## src/rtl/axil_csr_slave_pkg.sv

```systemverilog
// Shared widths and state encodings for the AXI-Lite CSR slave.
// Imported by the interface, the register bank and the top level.
package axil_csr_slave_pkg;

    localparam int AXIL_DATA_WIDTH = 32;
    localparam int AXIL_STRB_WIDTH = AXIL_DATA_WIDTH / 8;

    typedef enum logic [1:0] {
        W_COLLECT = 2'd0,
        W_COMMIT  = 2'd1,
        W_RESP    = 2'd2
    } w_state_e;

    typedef enum logic {
        R_IDLE = 1'b0,
        R_DATA = 1'b1
    } r_state_e;

endpackage

```

## src/rtl/axil_csr_slave_if.sv

```systemverilog
// AXI-Lite register-slice facing bus (no response codes).
// The slave modport is the CSR side; the master modport is the slice side.
interface axil_csr_slave_if #(
    parameter int AXIL_ADDR_WIDTH = 32
) ();
    import axil_csr_slave_pkg::*;

    logic [AXIL_ADDR_WIDTH-1:0] awaddr_s;
    logic                       awvalid_s;
    logic                       awready_s;
    logic [AXIL_DATA_WIDTH-1:0] wdata_s;
    logic [AXIL_STRB_WIDTH-1:0] wstrb_s;
    logic                       wvalid_s;
    logic                       wready_s;
    logic                       bvalid_s;
    logic                       bready_s;
    logic [AXIL_ADDR_WIDTH-1:0] araddr_s;
    logic                       arvalid_s;
    logic                       arready_s;
    logic [AXIL_DATA_WIDTH-1:0] rdata_s;
    logic                       rvalid_s;
    logic                       rready_s;

    modport master (
        output awaddr_s, awvalid_s, wdata_s, wstrb_s, wvalid_s, bready_s,
               araddr_s, arvalid_s, rready_s,
        input  awready_s, wready_s, bvalid_s, arready_s, rdata_s, rvalid_s
    );

    modport slave (
        input  awaddr_s, awvalid_s, wdata_s, wstrb_s, wvalid_s, bready_s,
               araddr_s, arvalid_s, rready_s,
        output awready_s, wready_s, bvalid_s, arready_s, rdata_s, rvalid_s
    );

endinterface

```

## src/rtl/axil_csr_slave_bank.sv

```systemverilog
// CSR array with byte-strobed write port, per-register write pulses and
// a read mux that substitutes status for read-only and zero for unmapped.
module axil_csr_slave_bank
    import axil_csr_slave_pkg::*;
#(
    parameter int                         AXIL_ADDR_WIDTH = 32,
    parameter int                         REG_NUM         = 16,
    parameter logic [AXIL_ADDR_WIDTH-1:0] BASE_ADDR       = '0,
    parameter logic [REG_NUM-1:0]         RO_MASK         = '0
) (
    input  logic                               clk,
    input  logic                               rst,
    input  logic                               wr_en_i,
    input  logic [AXIL_ADDR_WIDTH-1:0]         wr_addr_i,
    input  logic [AXIL_DATA_WIDTH-1:0]         wr_data_i,
    input  logic [AXIL_STRB_WIDTH-1:0]         wr_strb_i,
    input  logic [AXIL_ADDR_WIDTH-1:0]         rd_addr_i,
    output logic [AXIL_DATA_WIDTH-1:0]         rd_data_o,
    output logic [REG_NUM*AXIL_DATA_WIDTH-1:0] reg_out_o,
    output logic [REG_NUM-1:0]                 reg_wr_pulse_o,
    input  logic [REG_NUM*AXIL_DATA_WIDTH-1:0] status_in_i
);
    localparam int WA_W = AXIL_ADDR_WIDTH - 2;

    // Returns {out_of_range, index}; the MSB of the widened difference is the borrow for addr < base.
    function automatic logic [WA_W:0] decode(input logic [WA_W-1:0] word_addr);
        logic [WA_W:0] diff;
        diff = {1'b0, word_addr} - {1'b0, BASE_ADDR[AXIL_ADDR_WIDTH-1:2]};
        return {diff[WA_W] | (diff[WA_W-1:0] >= WA_W'(REG_NUM)), diff[WA_W-1:0]};
    endfunction

    logic [WA_W:0]                wr_dec;
    logic [WA_W:0]                rd_dec;
    logic [AXIL_DATA_WIDTH-1:0]   regs_q [REG_NUM];
    logic [AXIL_DATA_WIDTH-1:0]   regs_d [REG_NUM];
    logic [REG_NUM-1:0]           pulse_q;
    logic [REG_NUM-1:0]           pulse_d;
    logic                         unused_bits;

    assign wr_dec      = decode(wr_addr_i[AXIL_ADDR_WIDTH-1:2]);
    assign rd_dec      = decode(rd_addr_i[AXIL_ADDR_WIDTH-1:2]);
    assign unused_bits = ^{wr_addr_i[1:0], rd_addr_i[1:0], status_in_i};

    always_comb begin
        regs_d  = regs_q;
        pulse_d = '0;
        if (wr_en_i && !wr_dec[WA_W]) begin
            for (int i = 0; i < REG_NUM; i++) begin
                if (wr_dec[WA_W-1:0] == WA_W'(i) && !RO_MASK[i]) begin
                    pulse_d[i] = 1'b1;
                    for (int b = 0; b < AXIL_STRB_WIDTH; b++) begin
                        if (wr_strb_i[b]) regs_d[i][8*b +: 8] = wr_data_i[8*b +: 8];
                    end
                end
            end
        end
    end

    always_ff @(posedge clk or posedge rst) begin
        if (rst) begin
            for (int i = 0; i < REG_NUM; i++) regs_q[i] <= '0;
            pulse_q <= '0;
        end else begin
            regs_q  <= regs_d;
            pulse_q <= pulse_d;
        end
    end

    always_comb begin
        rd_data_o = '0;
        for (int i = 0; i < REG_NUM; i++) begin
            if (!rd_dec[WA_W] && rd_dec[WA_W-1:0] == WA_W'(i)) begin
                rd_data_o = RO_MASK[i] ? status_in_i[AXIL_DATA_WIDTH*i +: AXIL_DATA_WIDTH]
                                       : regs_q[i];
            end
        end
    end

    for (genvar g = 0; g < REG_NUM; g++) begin : g_out
        assign reg_out_o[AXIL_DATA_WIDTH*g +: AXIL_DATA_WIDTH] = regs_q[g];
    end

    assign reg_wr_pulse_o = pulse_q;

endmodule

```

## src/rtl/axil_csr_slave.sv

```systemverilog
// AXI-Lite CSR slave: independent AW/W holding registers joined by a
// collect/commit/respond write FSM, and a two-state read FSM.
module axil_csr_slave
    import axil_csr_slave_pkg::*;
#(
    parameter int                         AXIL_ADDR_WIDTH = 32,
    parameter int                         REG_NUM         = 16,
    parameter logic [AXIL_ADDR_WIDTH-1:0] BASE_ADDR       = '0,
    parameter logic [REG_NUM-1:0]         RO_MASK         = '0
) (
    input  logic                               clk,
    input  logic                               rst,
    axil_csr_slave_if.slave                    bus,
    output logic [REG_NUM*AXIL_DATA_WIDTH-1:0] reg_out,
    output logic [REG_NUM-1:0]                 reg_wr_pulse,
    input  logic [REG_NUM*AXIL_DATA_WIDTH-1:0] status_in
);
    w_state_e                   w_state_q;
    r_state_e                   r_state_q;
    logic                       aw_held_q;
    logic                       w_held_q;
    logic [AXIL_ADDR_WIDTH-1:0] aw_addr_q;
    logic [AXIL_DATA_WIDTH-1:0] w_data_q;
    logic [AXIL_STRB_WIDTH-1:0] w_strb_q;
    logic                       bvalid_q;
    logic                       arready_q;
    logic                       rvalid_q;
    logic [AXIL_DATA_WIDTH-1:0] rdata_q;
    logic                       aw_hs;
    logic                       w_hs;
    logic [AXIL_DATA_WIDTH-1:0] rd_data;

    // Readies come only from hold/state flops, so no valid-to-ready path exists.
    assign bus.awready_s = ~aw_held_q;
    assign bus.wready_s  = ~w_held_q;
    assign bus.bvalid_s  = bvalid_q;
    assign bus.arready_s = arready_q;
    assign bus.rvalid_s  = rvalid_q;
    assign bus.rdata_s   = rdata_q;

    assign aw_hs = bus.awvalid_s & ~aw_held_q;
    assign w_hs  = bus.wvalid_s & ~w_held_q;

    always_ff @(posedge clk or posedge rst) begin
        if (rst) begin
            w_state_q <= W_COLLECT;
            aw_held_q <= 1'b0;
            w_held_q  <= 1'b0;
            aw_addr_q <= '0;
            w_data_q  <= '0;
            w_strb_q  <= '0;
            bvalid_q  <= 1'b0;
        end else begin
            if (aw_hs) begin
                aw_held_q <= 1'b1;
                aw_addr_q <= bus.awaddr_s;
            end
            if (w_hs) begin
                w_held_q <= 1'b1;
                w_data_q <= bus.wdata_s;
                w_strb_q <= bus.wstrb_s;
            end
            case (w_state_q)
                W_COLLECT: begin
                    // Enter commit on the edge of the second handshake, not one cycle later.
                    if ((aw_held_q | aw_hs) && (w_held_q | w_hs)) w_state_q <= W_COMMIT;
                end
                W_COMMIT: begin
                    aw_held_q <= 1'b0;
                    w_held_q  <= 1'b0;
                    bvalid_q  <= 1'b1;
                    w_state_q <= W_RESP;
                end
                W_RESP: begin
                    if (bus.bready_s) begin
                        bvalid_q  <= 1'b0;
                        w_state_q <= W_COLLECT;
                    end
                end
                default: w_state_q <= W_COLLECT;
            endcase
        end
    end

    always_ff @(posedge clk or posedge rst) begin
        if (rst) begin
            r_state_q <= R_IDLE;
            arready_q <= 1'b1;
            rvalid_q  <= 1'b0;
            rdata_q   <= '0;
        end else begin
            case (r_state_q)
                R_IDLE: begin
                    if (bus.arvalid_s) begin
                        rdata_q   <= rd_data;
                        rvalid_q  <= 1'b1;
                        arready_q <= 1'b0;
                        r_state_q <= R_DATA;
                    end
                end
                R_DATA: begin
                    if (bus.rready_s) begin
                        rvalid_q  <= 1'b0;
                        arready_q <= 1'b1;
                        r_state_q <= R_IDLE;
                    end
                end
                default: r_state_q <= R_IDLE;
            endcase
        end
    end

    axil_csr_slave_bank #(
        .AXIL_ADDR_WIDTH (AXIL_ADDR_WIDTH),
        .REG_NUM         (REG_NUM),
        .BASE_ADDR       (BASE_ADDR),
        .RO_MASK         (RO_MASK)
    ) u_bank (
        .clk            (clk),
        .rst            (rst),
        .wr_en_i        (w_state_q == W_COMMIT),
        .wr_addr_i      (aw_addr_q),
        .wr_data_i      (w_data_q),
        .wr_strb_i      (w_strb_q),
        .rd_addr_i      (bus.araddr_s),
        .rd_data_o      (rd_data),
        .reg_out_o      (reg_out),
        .reg_wr_pulse_o (reg_wr_pulse),
        .status_in_i    (status_in)
    );

endmodule
```

## src/flat_wrapper.sv

```systemverilog
// flat-port wrapper written by rule: the top's interface ports become plain ports
module axil_csr_slave_flat import axil_csr_slave_pkg::*;
#(
    parameter int                         AXIL_ADDR_WIDTH = 32,
    parameter int                         REG_NUM         = 16,
    parameter logic [AXIL_ADDR_WIDTH-1:0] BASE_ADDR       = '0,
    parameter logic [REG_NUM-1:0]         RO_MASK         = '0
)
  (clk, rst, reg_out, reg_wr_pulse, status_in, bus_awaddr_s, bus_awvalid_s, bus_wdata_s, bus_wstrb_s, bus_wvalid_s, bus_bready_s, bus_araddr_s, bus_arvalid_s, bus_rready_s, bus_awready_s, bus_wready_s, bus_bvalid_s, bus_arready_s, bus_rdata_s, bus_rvalid_s);
  axil_csr_slave_if #(.AXIL_ADDR_WIDTH(AXIL_ADDR_WIDTH)) bus_i ();
  input  logic clk;
  input  logic rst;
  output logic [REG_NUM*AXIL_DATA_WIDTH-1:0] reg_out;
  output logic [REG_NUM-1:0] reg_wr_pulse;
  input  logic [REG_NUM*AXIL_DATA_WIDTH-1:0] status_in;
  input wire logic [$bits(bus_i.awaddr_s)-1:0] bus_awaddr_s;
  input wire logic [$bits(bus_i.awvalid_s)-1:0] bus_awvalid_s;
  input wire logic [$bits(bus_i.wdata_s)-1:0] bus_wdata_s;
  input wire logic [$bits(bus_i.wstrb_s)-1:0] bus_wstrb_s;
  input wire logic [$bits(bus_i.wvalid_s)-1:0] bus_wvalid_s;
  input wire logic [$bits(bus_i.bready_s)-1:0] bus_bready_s;
  input wire logic [$bits(bus_i.araddr_s)-1:0] bus_araddr_s;
  input wire logic [$bits(bus_i.arvalid_s)-1:0] bus_arvalid_s;
  input wire logic [$bits(bus_i.rready_s)-1:0] bus_rready_s;
  output wire logic [$bits(bus_i.awready_s)-1:0] bus_awready_s;
  output wire logic [$bits(bus_i.wready_s)-1:0] bus_wready_s;
  output wire logic [$bits(bus_i.bvalid_s)-1:0] bus_bvalid_s;
  output wire logic [$bits(bus_i.arready_s)-1:0] bus_arready_s;
  output wire logic [$bits(bus_i.rdata_s)-1:0] bus_rdata_s;
  output wire logic [$bits(bus_i.rvalid_s)-1:0] bus_rvalid_s;
  assign bus_i.awaddr_s = bus_awaddr_s;
  assign bus_i.awvalid_s = bus_awvalid_s;
  assign bus_i.wdata_s = bus_wdata_s;
  assign bus_i.wstrb_s = bus_wstrb_s;
  assign bus_i.wvalid_s = bus_wvalid_s;
  assign bus_i.bready_s = bus_bready_s;
  assign bus_i.araddr_s = bus_araddr_s;
  assign bus_i.arvalid_s = bus_arvalid_s;
  assign bus_i.rready_s = bus_rready_s;
  assign bus_awready_s = bus_i.awready_s;
  assign bus_wready_s = bus_i.wready_s;
  assign bus_bvalid_s = bus_i.bvalid_s;
  assign bus_arready_s = bus_i.arready_s;
  assign bus_rdata_s = bus_i.rdata_s;
  assign bus_rvalid_s = bus_i.rvalid_s;
  axil_csr_slave #(.AXIL_ADDR_WIDTH(AXIL_ADDR_WIDTH), .REG_NUM(REG_NUM), .BASE_ADDR(BASE_ADDR), .RO_MASK(RO_MASK)) u_core (.clk(clk), .rst(rst), .bus(bus_i), .reg_out(reg_out), .reg_wr_pulse(reg_wr_pulse), .status_in(status_in));
endmodule
```

## config.mk

```make
export PLATFORM = asap7
export DESIGN_NAME = axil_csr_slave_flat
export DESIGN_NICKNAME = d
export VERILOG_FILES = /design/src/rtl/axil_csr_slave_pkg.sv /design/src/rtl/axil_csr_slave_if.sv /design/src/rtl/axil_csr_slave_bank.sv /design/src/rtl/axil_csr_slave.sv /design/src/flat_wrapper.sv
export SDC_FILE = /design/constraint.sdc
export NUM_CORES = 1
export LEC_CHECK = 0
export ABC_AREA = 0
export BUFFER_PORTS_ARGS = -buffer_cell BUFx2_ASAP7_75t_R
export CORE_UTILIZATION = 30
export CORNER = TC
export CTS_BUF_LIST = BUFx8_ASAP7_75t_R
export DETAILED_ROUTE_END_ITERATION = 7
export PLACE_DENSITY_LB_ADDON = 0.15
export SLEW_MARGIN = 20
export SYNTH_ARGS = -nofsm -noshare
export SYNTH_HDL_FRONTEND = slang
export SYNTH_HIERARCHICAL = 1
export SYNTH_MINIMUM_KEEP_SIZE = 0
export SYNTH_SLANG_ARGS = --single-unit
```

## constraint.sdc

```tcl
# times in ps, capacitances in fF
create_clock -name clk -period 2690 [get_ports clk]
set_input_delay 403.5 -clock clk [delete_from_list [all_inputs] [get_ports clk]]
set_output_delay 403.5 -clock clk [all_outputs]
set_load 5 [all_outputs]
```

==> results.py, run 1 <==
metrics = {
    "synth": {
        "ys.warnings.count": 34,
        "syn_area_um2": 483,
        "synth_cells": 3457,
        "synth_area_per_cell_um2": 0.140,
    },
    "critical_path": {
        "timing.critical_path.buf_inv": 3,
        "timing.rr.end": "u_core/u_bank/reg_out_o[208]",
        "end_kind": "flip-flop",
        "ff2ff_setup_slack_ps": 2160,
        "cp_top_family": "simple AND/OR/NAND/NOR gates",
        "crit_cells": 10,
        "crit_chain": "BUFx2, INVx2, NAND2x1, OR4x1, BUFx3, OA21x2, AND4x1, OAI21x1, AO22x1, OA21x2",
        "cp-start-kind": "input pin",
        "reg2reg_from": "u_core/w_state_q[0]",
        "slowest_delay_ps": 129,
        "arrival_ps": 1026,
        "crit_path_frequent_cell": "OA21x2",
        "path_class": "in2reg",
        "worstPathMaxFanout": 29,
        "crit_path_top_delay_cell": "NAND2x1",
        "reg2reg_depth": 10,
        "required_ps": 2778,
    },
    "status": {
        "status": "completed",
    },
    "cells_and_area": {
        "instances_no_fill": 5088,
        "multi_input_area_um2": 195,
        "mostFrequentLayoutCell": "OA21x2",
        "syn_to_final_growth_pct": 19.7,
        "drive_gt1_share_pct": 37.8,
        "nets": 5274,
        "seq_area_um2": 240,
        "layout_common_cells": "OA21x2, BUFx2, INVx1",
        "stdcell_area_um2": 578,
        "fillCellCount": 8333,
        "diodes": 0,
    },
    "power": {
        "power_density_nw_per_um2": 1110,
        "intPower_uw": 381,
        "clockPowerShare_pct": 40.2,
        "ir_drop_mv": 0.496,
        "p_switching_uw": 260,
        "leakage_nw": 502,
        "power_frac_comb_pct": 26.8,
        "swShare_pct": 40.5,
        "sequentialPowerShare_pct": 33.0,
    },
    "global_route": {
        "use_m2_pct": 29.4,
        "m4_usage_pct": 4.80,
        "grt_use_m3_pct": 27.3,
        "grt_pass1_vias": 34901,
        "grt.total_usage_pct": 13.2,
        "grt_pass1_wl_mm": 26.8,
        "grt.overflow.total": 0,
        "grt-busiest-layer": "M2",
        "grt_max_degree": 81,
    },
    "clock_tree": {
        "post-cts-setup-buffer-count": 0,
        "cts_resized": 0,
        "clockRootBuffer": "BUFx8",
        "clk_pin_slew_ps": 14,
        "htreeDepth": 3,
        "cts_tree": "done",
        "cts_num_sinks": 634,
        "cts_buffers": 86,
        "clkLatencyLatePin_ps": 99,
        "clock_path_buffers": 3,
        "hold_buffers": 0,
    },
    "job": {
        "drv_cap": 0,
    },
    "sta": {
        "finClkSkew_ps": 7.81,
        "fin_ws_ps": 1752,
        "drv_slew": 0,
        "tns_ps": 0,
        "fmax_ghz": 1.07,
        "slew_headroom_pct": 21.4,
        "rsz0062_at_grt": "false",
        "finalCriticalPeriod_ps": 938,
        "min_period_over_period_pct": 34.9,
        "setup_viol": 0,
        "hold_viol_final": 0,
        "worstMarginPinSlew_ps": 251,
    },
    "routing": {
        "first_iter_violations": 845,
        "first_pass_iters": 4,
        "drc": 0,
        "drt-total-wl_mm": 20.2,
        "wirelength_m2_mm": 7.44,
        "post_drt_wl_per_cell_um": 3.97,
        "drt.antenna.violating_nets": 0,
        "viasPerCell": 8.07,
        "num_vias": 41079,
        "route.m4.wl_mm": 2.12,
        "route.m3.wl_mm": 9.88,
    },
    "die": {
        "pin_count": 1184,
        "die_h_um": 42.1,
        "die_x_um": 42.1,
        "die_area_um2": 1770,
        "initial_core_util_pct": 30.1,
        "row_count": 148,
        "core_area_um2": 1600,
    },
    "min_path": {
        "whs_endpoint": "u_core/bus.arready_s",
        "hold_depth": 1,
        "hp-start": "u_core/bus.arready_s",
        "hp-class": "reg2reg",
    },
    "placed_design": {
        "place_inst": 4936,
        "dp_hpwl_mm": 14.7,
        "placed_area_um2": 555,
        "numPortBuffers": 667,
        "dp_slack_ps": 1674,
        "gp_congestion": 0.612,
    },
}
## flip-flops by register name, indices dropped and copies added, names as in the netlist
name	count
u_core/w_state_q	2
u_core/aw_held_q	1
u_core/w_held_q	1
u_core/bus.bvalid_s	1
u_core/u_bank/reg_out_o	512
u_core/bus.arready_s	1
u_core/u_bank/reg_wr_pulse_o	16
u_core/r_state_q	1
u_core/aw_addr_q	30
u_core/bus.rvalid_s	1
u_core/bus.rdata_s	32
u_core/w_data_q	32
u_core/w_strb_q	4
## layer usage
| layer | part of all wire (%) | vias to the layer above |
|---|---|---|
| M1 | - | 13337 |
| M2 | 37 | 24271 |
| M3 | 49 | 2923 |
| M4 | 11 | 538 |
| M5 | 3.6 | 6 |
| M6 | 0.0050 | 4 |
| M7 | 0.074 | - |
## power groups by stage
stage               clock (mW)  sequential, mW  combinational [mW]
CTS                      0.259           0.212               0.172
detailed placement           0           0.216               0.171
global route             0.270           0.213               0.179
finish                   0.258           0.211               0.172
floorplan                    0           0.214               0.143
global placement             0           0.215               0.172
## layout make-up
type	count	share of cell area, %
Clock buffer	114	3.45
Tap cell	371	1.87
Sequential cell	634	41.6
Timing Repair Buffer	716	9.28
Inverter	646	4.93
Tie cell	634	4.80
Clock inverter	36	0.343
Multi-Input combinational cell	1937	33.7
## stage by stage
stage / util [%] / hold WS (ps) / power [mW]
finish: 36.1 / 60.7 / 0.642
global route: 36.1 / 62.7 / 0.662
CTS: 36.1 / 60.8 / 0.642
detailed placement: 34.7 / 61.3 / 0.387
global placement: 34.7 / 59.9 / 0.387
floorplan: - / 58.0 / 0.357
## how the worst max path moves through the flow
stage | from | endpoint | slack (ps)
5_1_grt | bus_araddr_s[2] | u_core/bus.rdata_s[3] | 1759
4_1_cts | bus_araddr_s[2] | u_core/bus.rdata_s[7] | 1784
6_report | bus_araddr_s[2] | u_core/bus.rdata_s[3] | 1752
3_3_place_gp | bus_araddr_s[2] | u_core/bus.rdata_s[3] | 1670
3_5_place_dp | bus_araddr_s[2] | u_core/bus.rdata_s[7] | 1674
2_1_floorplan | rst | u_core/u_bank/reg_out_o[0] | 811
## worst register-to-register path: stages (launching register included)
cell	delay [ps]
DFFASRHQNx1	69
INVx1	25
NAND2x1	21
INVx1	13
INVx1	10
OR5x1	52
OR5x2	86
NOR2x2	41
BUFx3	73
NAND2x1	80
OA21x2	47
(Power assumes the default switching activity.)
==> inputs of run 2 (changes only) <==
==> constraint.sdc (replaced) <==
# times in ps, capacitances in fF
create_clock -name clk -period 925 [get_ports clk]
set_input_delay 138.75 -clock clk [delete_from_list [all_inputs] [get_ports clk]]
set_output_delay 138.75 -clock clk [all_outputs]
set_load 5 [all_outputs]
==> results.py, run 2 (synthesized netlist as in run 1, its figures left out) <==
metrics = {
    "clock_tree": {
        "post-cts-setup-buffer-count": 0,
        "clock_path_buffers": 3,
        "cts_buffers": 85,
        "htreeDepth": 3,
        "clockRootBuffer": "BUFx8",
        "cts_resized": 0,
        "hold_buffers": 0,
        "clkLatencyLatePin_ps": 102,
        "clk_pin_slew_ps": 14,
        "cts_tree": "done",
        "cts_num_sinks": 634,
    },
    "sta": {
        "worstMarginPinSlew_ps": 248,
        "finClkSkew_ps": 9.14,
        "drv_slew": 0,
        "hold_viol_final": 0,
        "finalCriticalPeriod_ps": 621,
        "setup_viol": 0,
        "tns_ps": 0,
        "fin_ws_ps": 304,
        "slew_headroom_pct": 22.6,
        "min_period_over_period_pct": 67.1,
        "whs_ps": 51.1,
        "fmax_ghz": 1.61,
        "rsz0062_at_grt": "false",
    },
    "critical_path": {
        "reg2reg_depth": 9,
        "required_ps": 1015,
        "ff2ff_setup_slack_ps": 361,
        "worstPathMaxFanout": 27,
        "timing.rr.end": "u_core/u_bank/reg_out_o[243]",
        "arrival_ps": 711,
        "path_class": "in2reg",
        "end_kind": "flip-flop",
        "reg2reg_from": "u_core/w_state_q[0]",
        "cp-start-kind": "input pin",
    },
    "placed_design": {
        "gp_congestion": 0.631,
        "dp_slack_ps": 226,
        "placed_area_um2": 556,
        "numPortBuffers": 667,
        "dp_hpwl_mm": 14.8,
        "place_inst": 4936,
    },
    "routing": {
        "first_pass_iters": 4,
        "drc": 0,
        "drt.antenna.violating_nets": 0,
        "route.m4.wl_mm": 2.11,
        "wirelength_m2_mm": 7.32,
        "route.m3.wl_mm": 9.83,
        "viasPerCell": 8.05,
        "drt-total-wl_mm": 20.1,
        "post_drt_wl_per_cell_um": 3.95,
        "first_iter_violations": 975,
        "num_vias": 40964,
    },
    "cells_and_area": {
        "drive_gt1_share_pct": 37.8,
        "diodes": 0,
        "nets": 5276,
        "instances_no_fill": 5086,
        "stdcell_area_um2": 579,
        "finish.utilization_pct": 36.2,
        "largest_register_ffs": 512,
        "layout_common_cells": "OA21x2, BUFx2, INVx1",
        "mostFrequentLayoutCell": "OA21x2",
        "syn_to_final_growth_pct": 20.0,
    },
    "die": {
        "die_h_um": 42.1,
        "die_area_um2": 1770,
        "die_x_um": 42.1,
        "row_count": 148,
        "pin_count": 1184,
        "initial_core_util_pct": 30.1,
        "core_area_um2": 1600,
    },
    "global_route": {
        "grt.total_usage_pct": 13.1,
        "grt_pass1_vias": 34622,
        "grt.overflow.total": 0,
        "grt_pass1_wl_mm": 26.6,
        "grt_max_degree": 102,
    },
    "status": {
        "status": "completed",
    },
    "min_path": {
        "hold_depth": 2,
        "hp-class": "in2reg",
        "whs_endpoint": "u_core/r_state_q",
        "hp-start": "bus_rready_s",
    },
    "power": {
        "ir_drop_mv": 1.59,
        "power_density_nw_per_um2": 3200,
        "leakage_nw": 506,
        "finalPower_mw": 1.85,
    },
    "job": {
        "drv_cap": 0,
    },
}
-- run 2: cell count changes in the layout (fill, tap and decap cells not counted) --
cell	delta
BUFx6f	+5
INVx3	-2
BUFx3	-8
INVx4	-2
INVx2	-2
INVx6	+3
BUFx8	-3
INVx8	+1
BUFx10	+3
BUFx24	+3
-- run 2: area by class of cell --
class	instances	area, µm²
Fill cell	8292	1020
Tap cell	371	10.8
Inverter	646	28.5
Clock buffer	111	19.4
Multi-Input combinational cell	1937	195
Clock inverter	34	1.98
Sequential cell	634	240
Timing Repair Buffer	719	55.6
Tie cell	634	27.7
-- run 2: worst max path at each step --
stage                startpoint  slack [ps]                          to
4_1_cts        bus_araddr_s[30]         339      u_core/bus.rdata_s[15]
2_1_floorplan               rst          56  u_core/u_bank/reg_out_o[0]
5_1_grt        bus_araddr_s[30]         314       u_core/bus.rdata_s[2]
3_3_place_gp   bus_araddr_s[30]         226      u_core/bus.rdata_s[15]
6_report        bus_araddr_s[2]         304       u_core/bus.rdata_s[7]
3_5_place_dp   bus_araddr_s[30]         226      u_core/bus.rdata_s[15]
-- run 2: worst max-delay path, stage by stage --
cell and delay (ps):
BUFx2 54, INVx2 59, NAND2x1 110, OR4x1 99, BUFx6f 46, OA21x2 39, AND4x1 42, AO22x1 32
OAI21x1 13, OA21x2 25
-- run 2: where the power goes --
part	switching [mW]	leakage, nW	internal [mW]
registers	0.0414	93.4	0.573
logic	0.384	384	0.120
clock network	0.324	28.2	0.413
-- run 2: routing by layer --
layer  global-route usage, %  vias up
M5                      3.28        4
M2                      29.2    24062
M4                      4.54      560
M3                      27.1     3001
M1                         -    13337
M7                         0        -
M6                         0        0
==> inputs of run 3 (changes only) <==
==> constraint.sdc (replaced) <==
# times in ps, capacitances in fF
create_clock -name clk -period 645 [get_ports clk]
set_input_delay 96.75 -clock clk [delete_from_list [all_inputs] [get_ports clk]]
set_output_delay 96.75 -clock clk [all_outputs]
set_load 5 [all_outputs]
==> results.py, run 3 (synthesized netlist as in run 1, its figures left out) <==
metrics = {
    "sta": {
        "fin_ws_ps": 143,
        "setup_viol": 0,
        "worstMarginPinSlew_ps": 252,
        "rsz0062_at_grt": "false",
        "finClkSkew_ps": 9.14,
        "min_period_over_period_pct": 77.8,
        "whs_ps": 18.4,
        "slew_headroom_pct": 21.3,
        "hold_viol_final": 0,
        "fmax_ghz": 1.99,
        "tns_ps": 0,
        "finalCriticalPeriod_ps": 502,
        "drv_slew": 0,
    },
    "critical_path": {
        "worstPathMaxFanout": 16,
        "arrival_ps": 579,
        "crit_path_top_delay_cell": "OR3x1",
        "end_kind": "flip-flop",
        "slowest_delay_ps": 85,
        "ff2ff_setup_slack_ps": 143,
        "reg2reg_depth": 8,
        "crit_chain": "BUFx2, OR4x1, OR3x1, BUFx3, OR3x1, OA22x2, AND5x1, OA211x2, OAI21x1, OA21x2",
        "required_ps": 723,
        "timing.rr.end": "u_core/u_bank/reg_out_o[26]",
        "path_class": "in2reg",
        "crit_path_frequent_cell": "OR3x1",
        "reg2reg_from": "u_core/aw_addr_q[7]",
        "timing.critical_path.buf_inv": 2,
        "cp_top_family": "simple AND/OR/NAND/NOR gates",
        "cp-start-kind": "input pin",
    },
    "routing": {
        "post_drt_wl_per_cell_um": 3.94,
        "route.m4.wl_mm": 2.34,
        "drt.antenna.violating_nets": 0,
        "wirelength_m2_mm": 7.28,
        "first_pass_iters": 4,
        "drt-total-wl_mm": 20.2,
        "drc": 0,
        "first_iter_violations": 929,
        "viasPerCell": 8.04,
        "num_vias": 41264,
        "topRoutingLayerUsed": "M7",
        "route.m3.wl_mm": 9.97,
    },
    "placed_design": {
        "place_inst": 4981,
        "gp_congestion": 0.614,
        "dp_slack_ps": 48.2,
        "dp_hpwl_mm": 15.1,
        "numPortBuffers": 667,
        "placed_area_um2": 560,
    },
    "power": {
        "clockPowerShare_pct": 39.5,
        "ir_drop_mv": 1.95,
        "finalPower_mw": 2.67,
        "intPower_mw": 1.58,
        "sequentialPowerShare_pct": 33.0,
        "p_switching_mw": 1.08,
        "power_frac_comb_pct": 27.5,
        "power_density_nw_per_um2": 4580,
        "swShare_pct": 40.6,
        "leakage_nw": 513,
    },
    "die": {
        "die_h_um": 42.1,
        "die_area_um2": 1770,
        "initial_core_util_pct": 30.1,
        "pin_count": 1184,
        "core_area_um2": 1600,
        "row_count": 148,
        "die_x_um": 42.1,
    },
    "cells_and_area": {
        "finish.utilization_pct": 36.4,
        "layout_common_cells": "OA21x2, BUFx2, INVx1",
        "stdcell_area_um2": 583,
        "syn_to_final_growth_pct": 20.7,
        "drive_gt1_share_pct": 38.4,
        "nets": 5322,
        "diodes": 0,
        "largest_register_ffs": 512,
        "instances_no_fill": 5130,
        "mostFrequentLayoutCell": "OA21x2",
    },
    "min_path": {
        "whs_endpoint": "u_core/aw_addr_q[21]",
        "hold_depth": 2,
        "hp-start": "bus_awaddr_s[21]",
        "hp-class": "in2reg",
    },
    "global_route": {
        "grt.overflow.total": 0,
        "grt_max_degree": 116,
        "grt.total_usage_pct": 13.2,
        "grt_pass1_vias": 34782,
        "grt_pass1_wl_mm": 26.8,
    },
    "clock_tree": {
        "clkLatencyLatePin_ps": 101,
        "clk_pin_slew_ps": 14,
        "cts_buffers": 86,
        "clockRootBuffer": "BUFx8",
        "htreeDepth": 3,
        "cts_tree": "done",
        "cts_num_sinks": 634,
        "clock_path_buffers": 3,
    },
    "status": {
        "status": "completed",
    },
    "job": {
        "drv_cap": 0,
    },
}
-- run 3: power groups by stage --
stage | Sequential [mW] | Combinational, mW | Clock, mW
2_1_floorplan | 0.893 | 0.596 | 0
3_3_place_gp | 0.898 | 0.733 | 0
3_5_place_dp | 0.898 | 0.732 | 0
4_1_cts | 0.882 | 0.733 | 1.06
5_1_grt | 0.886 | 0.767 | 1.10
6_report | 0.881 | 0.734 | 1.05
-- run 3: layout make-up --
type                       count  area, µm²
inverter                     646       28.6
sequential                   634        240
multi-input combinational   1937        195
clock inverter                34       1.97
timing repair buffer         764       59.1
tap                          371       10.8
tie                          634       27.7
fill                        8249       1020
clock buffer                 110       19.2
-- run 3: repair_timing --
| item | 4_1_cts | 5_1_grt |
|---|---|---|
| hold endpoints to repair | 2 | 0 |
| gates resized for setup | 0 | 0 |
| hold buffers | 2 | 0 |
| setup buffers | 0 | 0 |
-- run 3: layer usage --
| metal | vias to the layer above | track usage, % |
|---|---|---|
| M1 | 13427 | - |
| M5 | 8 | 2.52 |
| M6 | 4 | 0 |
| M2 | 24133 | 29.1 |
| M4 | 563 | 5.29 |
| M3 | 3129 | 27.6 |
| M7 | - | 0.0751 |
-- run 3: worst max-delay path by stage --
stage	depth (start not counted)	startpoint	to	slack [ps]
6_report	10	bus_araddr_s[6]	u_core/bus.rdata_s[4]	143
5_1_grt	10	u_core/w_state_q[0]	u_core/u_bank/reg_out_o[217]	129
4_1_cts	8	u_core/aw_addr_q[7]	u_core/u_bank/reg_out_o[217]	148
3_5_place_dp	10	bus_araddr_s[17]	u_core/bus.rdata_s[4]	48
3_3_place_gp	9	bus_araddr_s[6]	u_core/bus.rdata_s[19]	56
2_1_floorplan	1	rst	u_core/u_bank/reg_out_o[0]	65
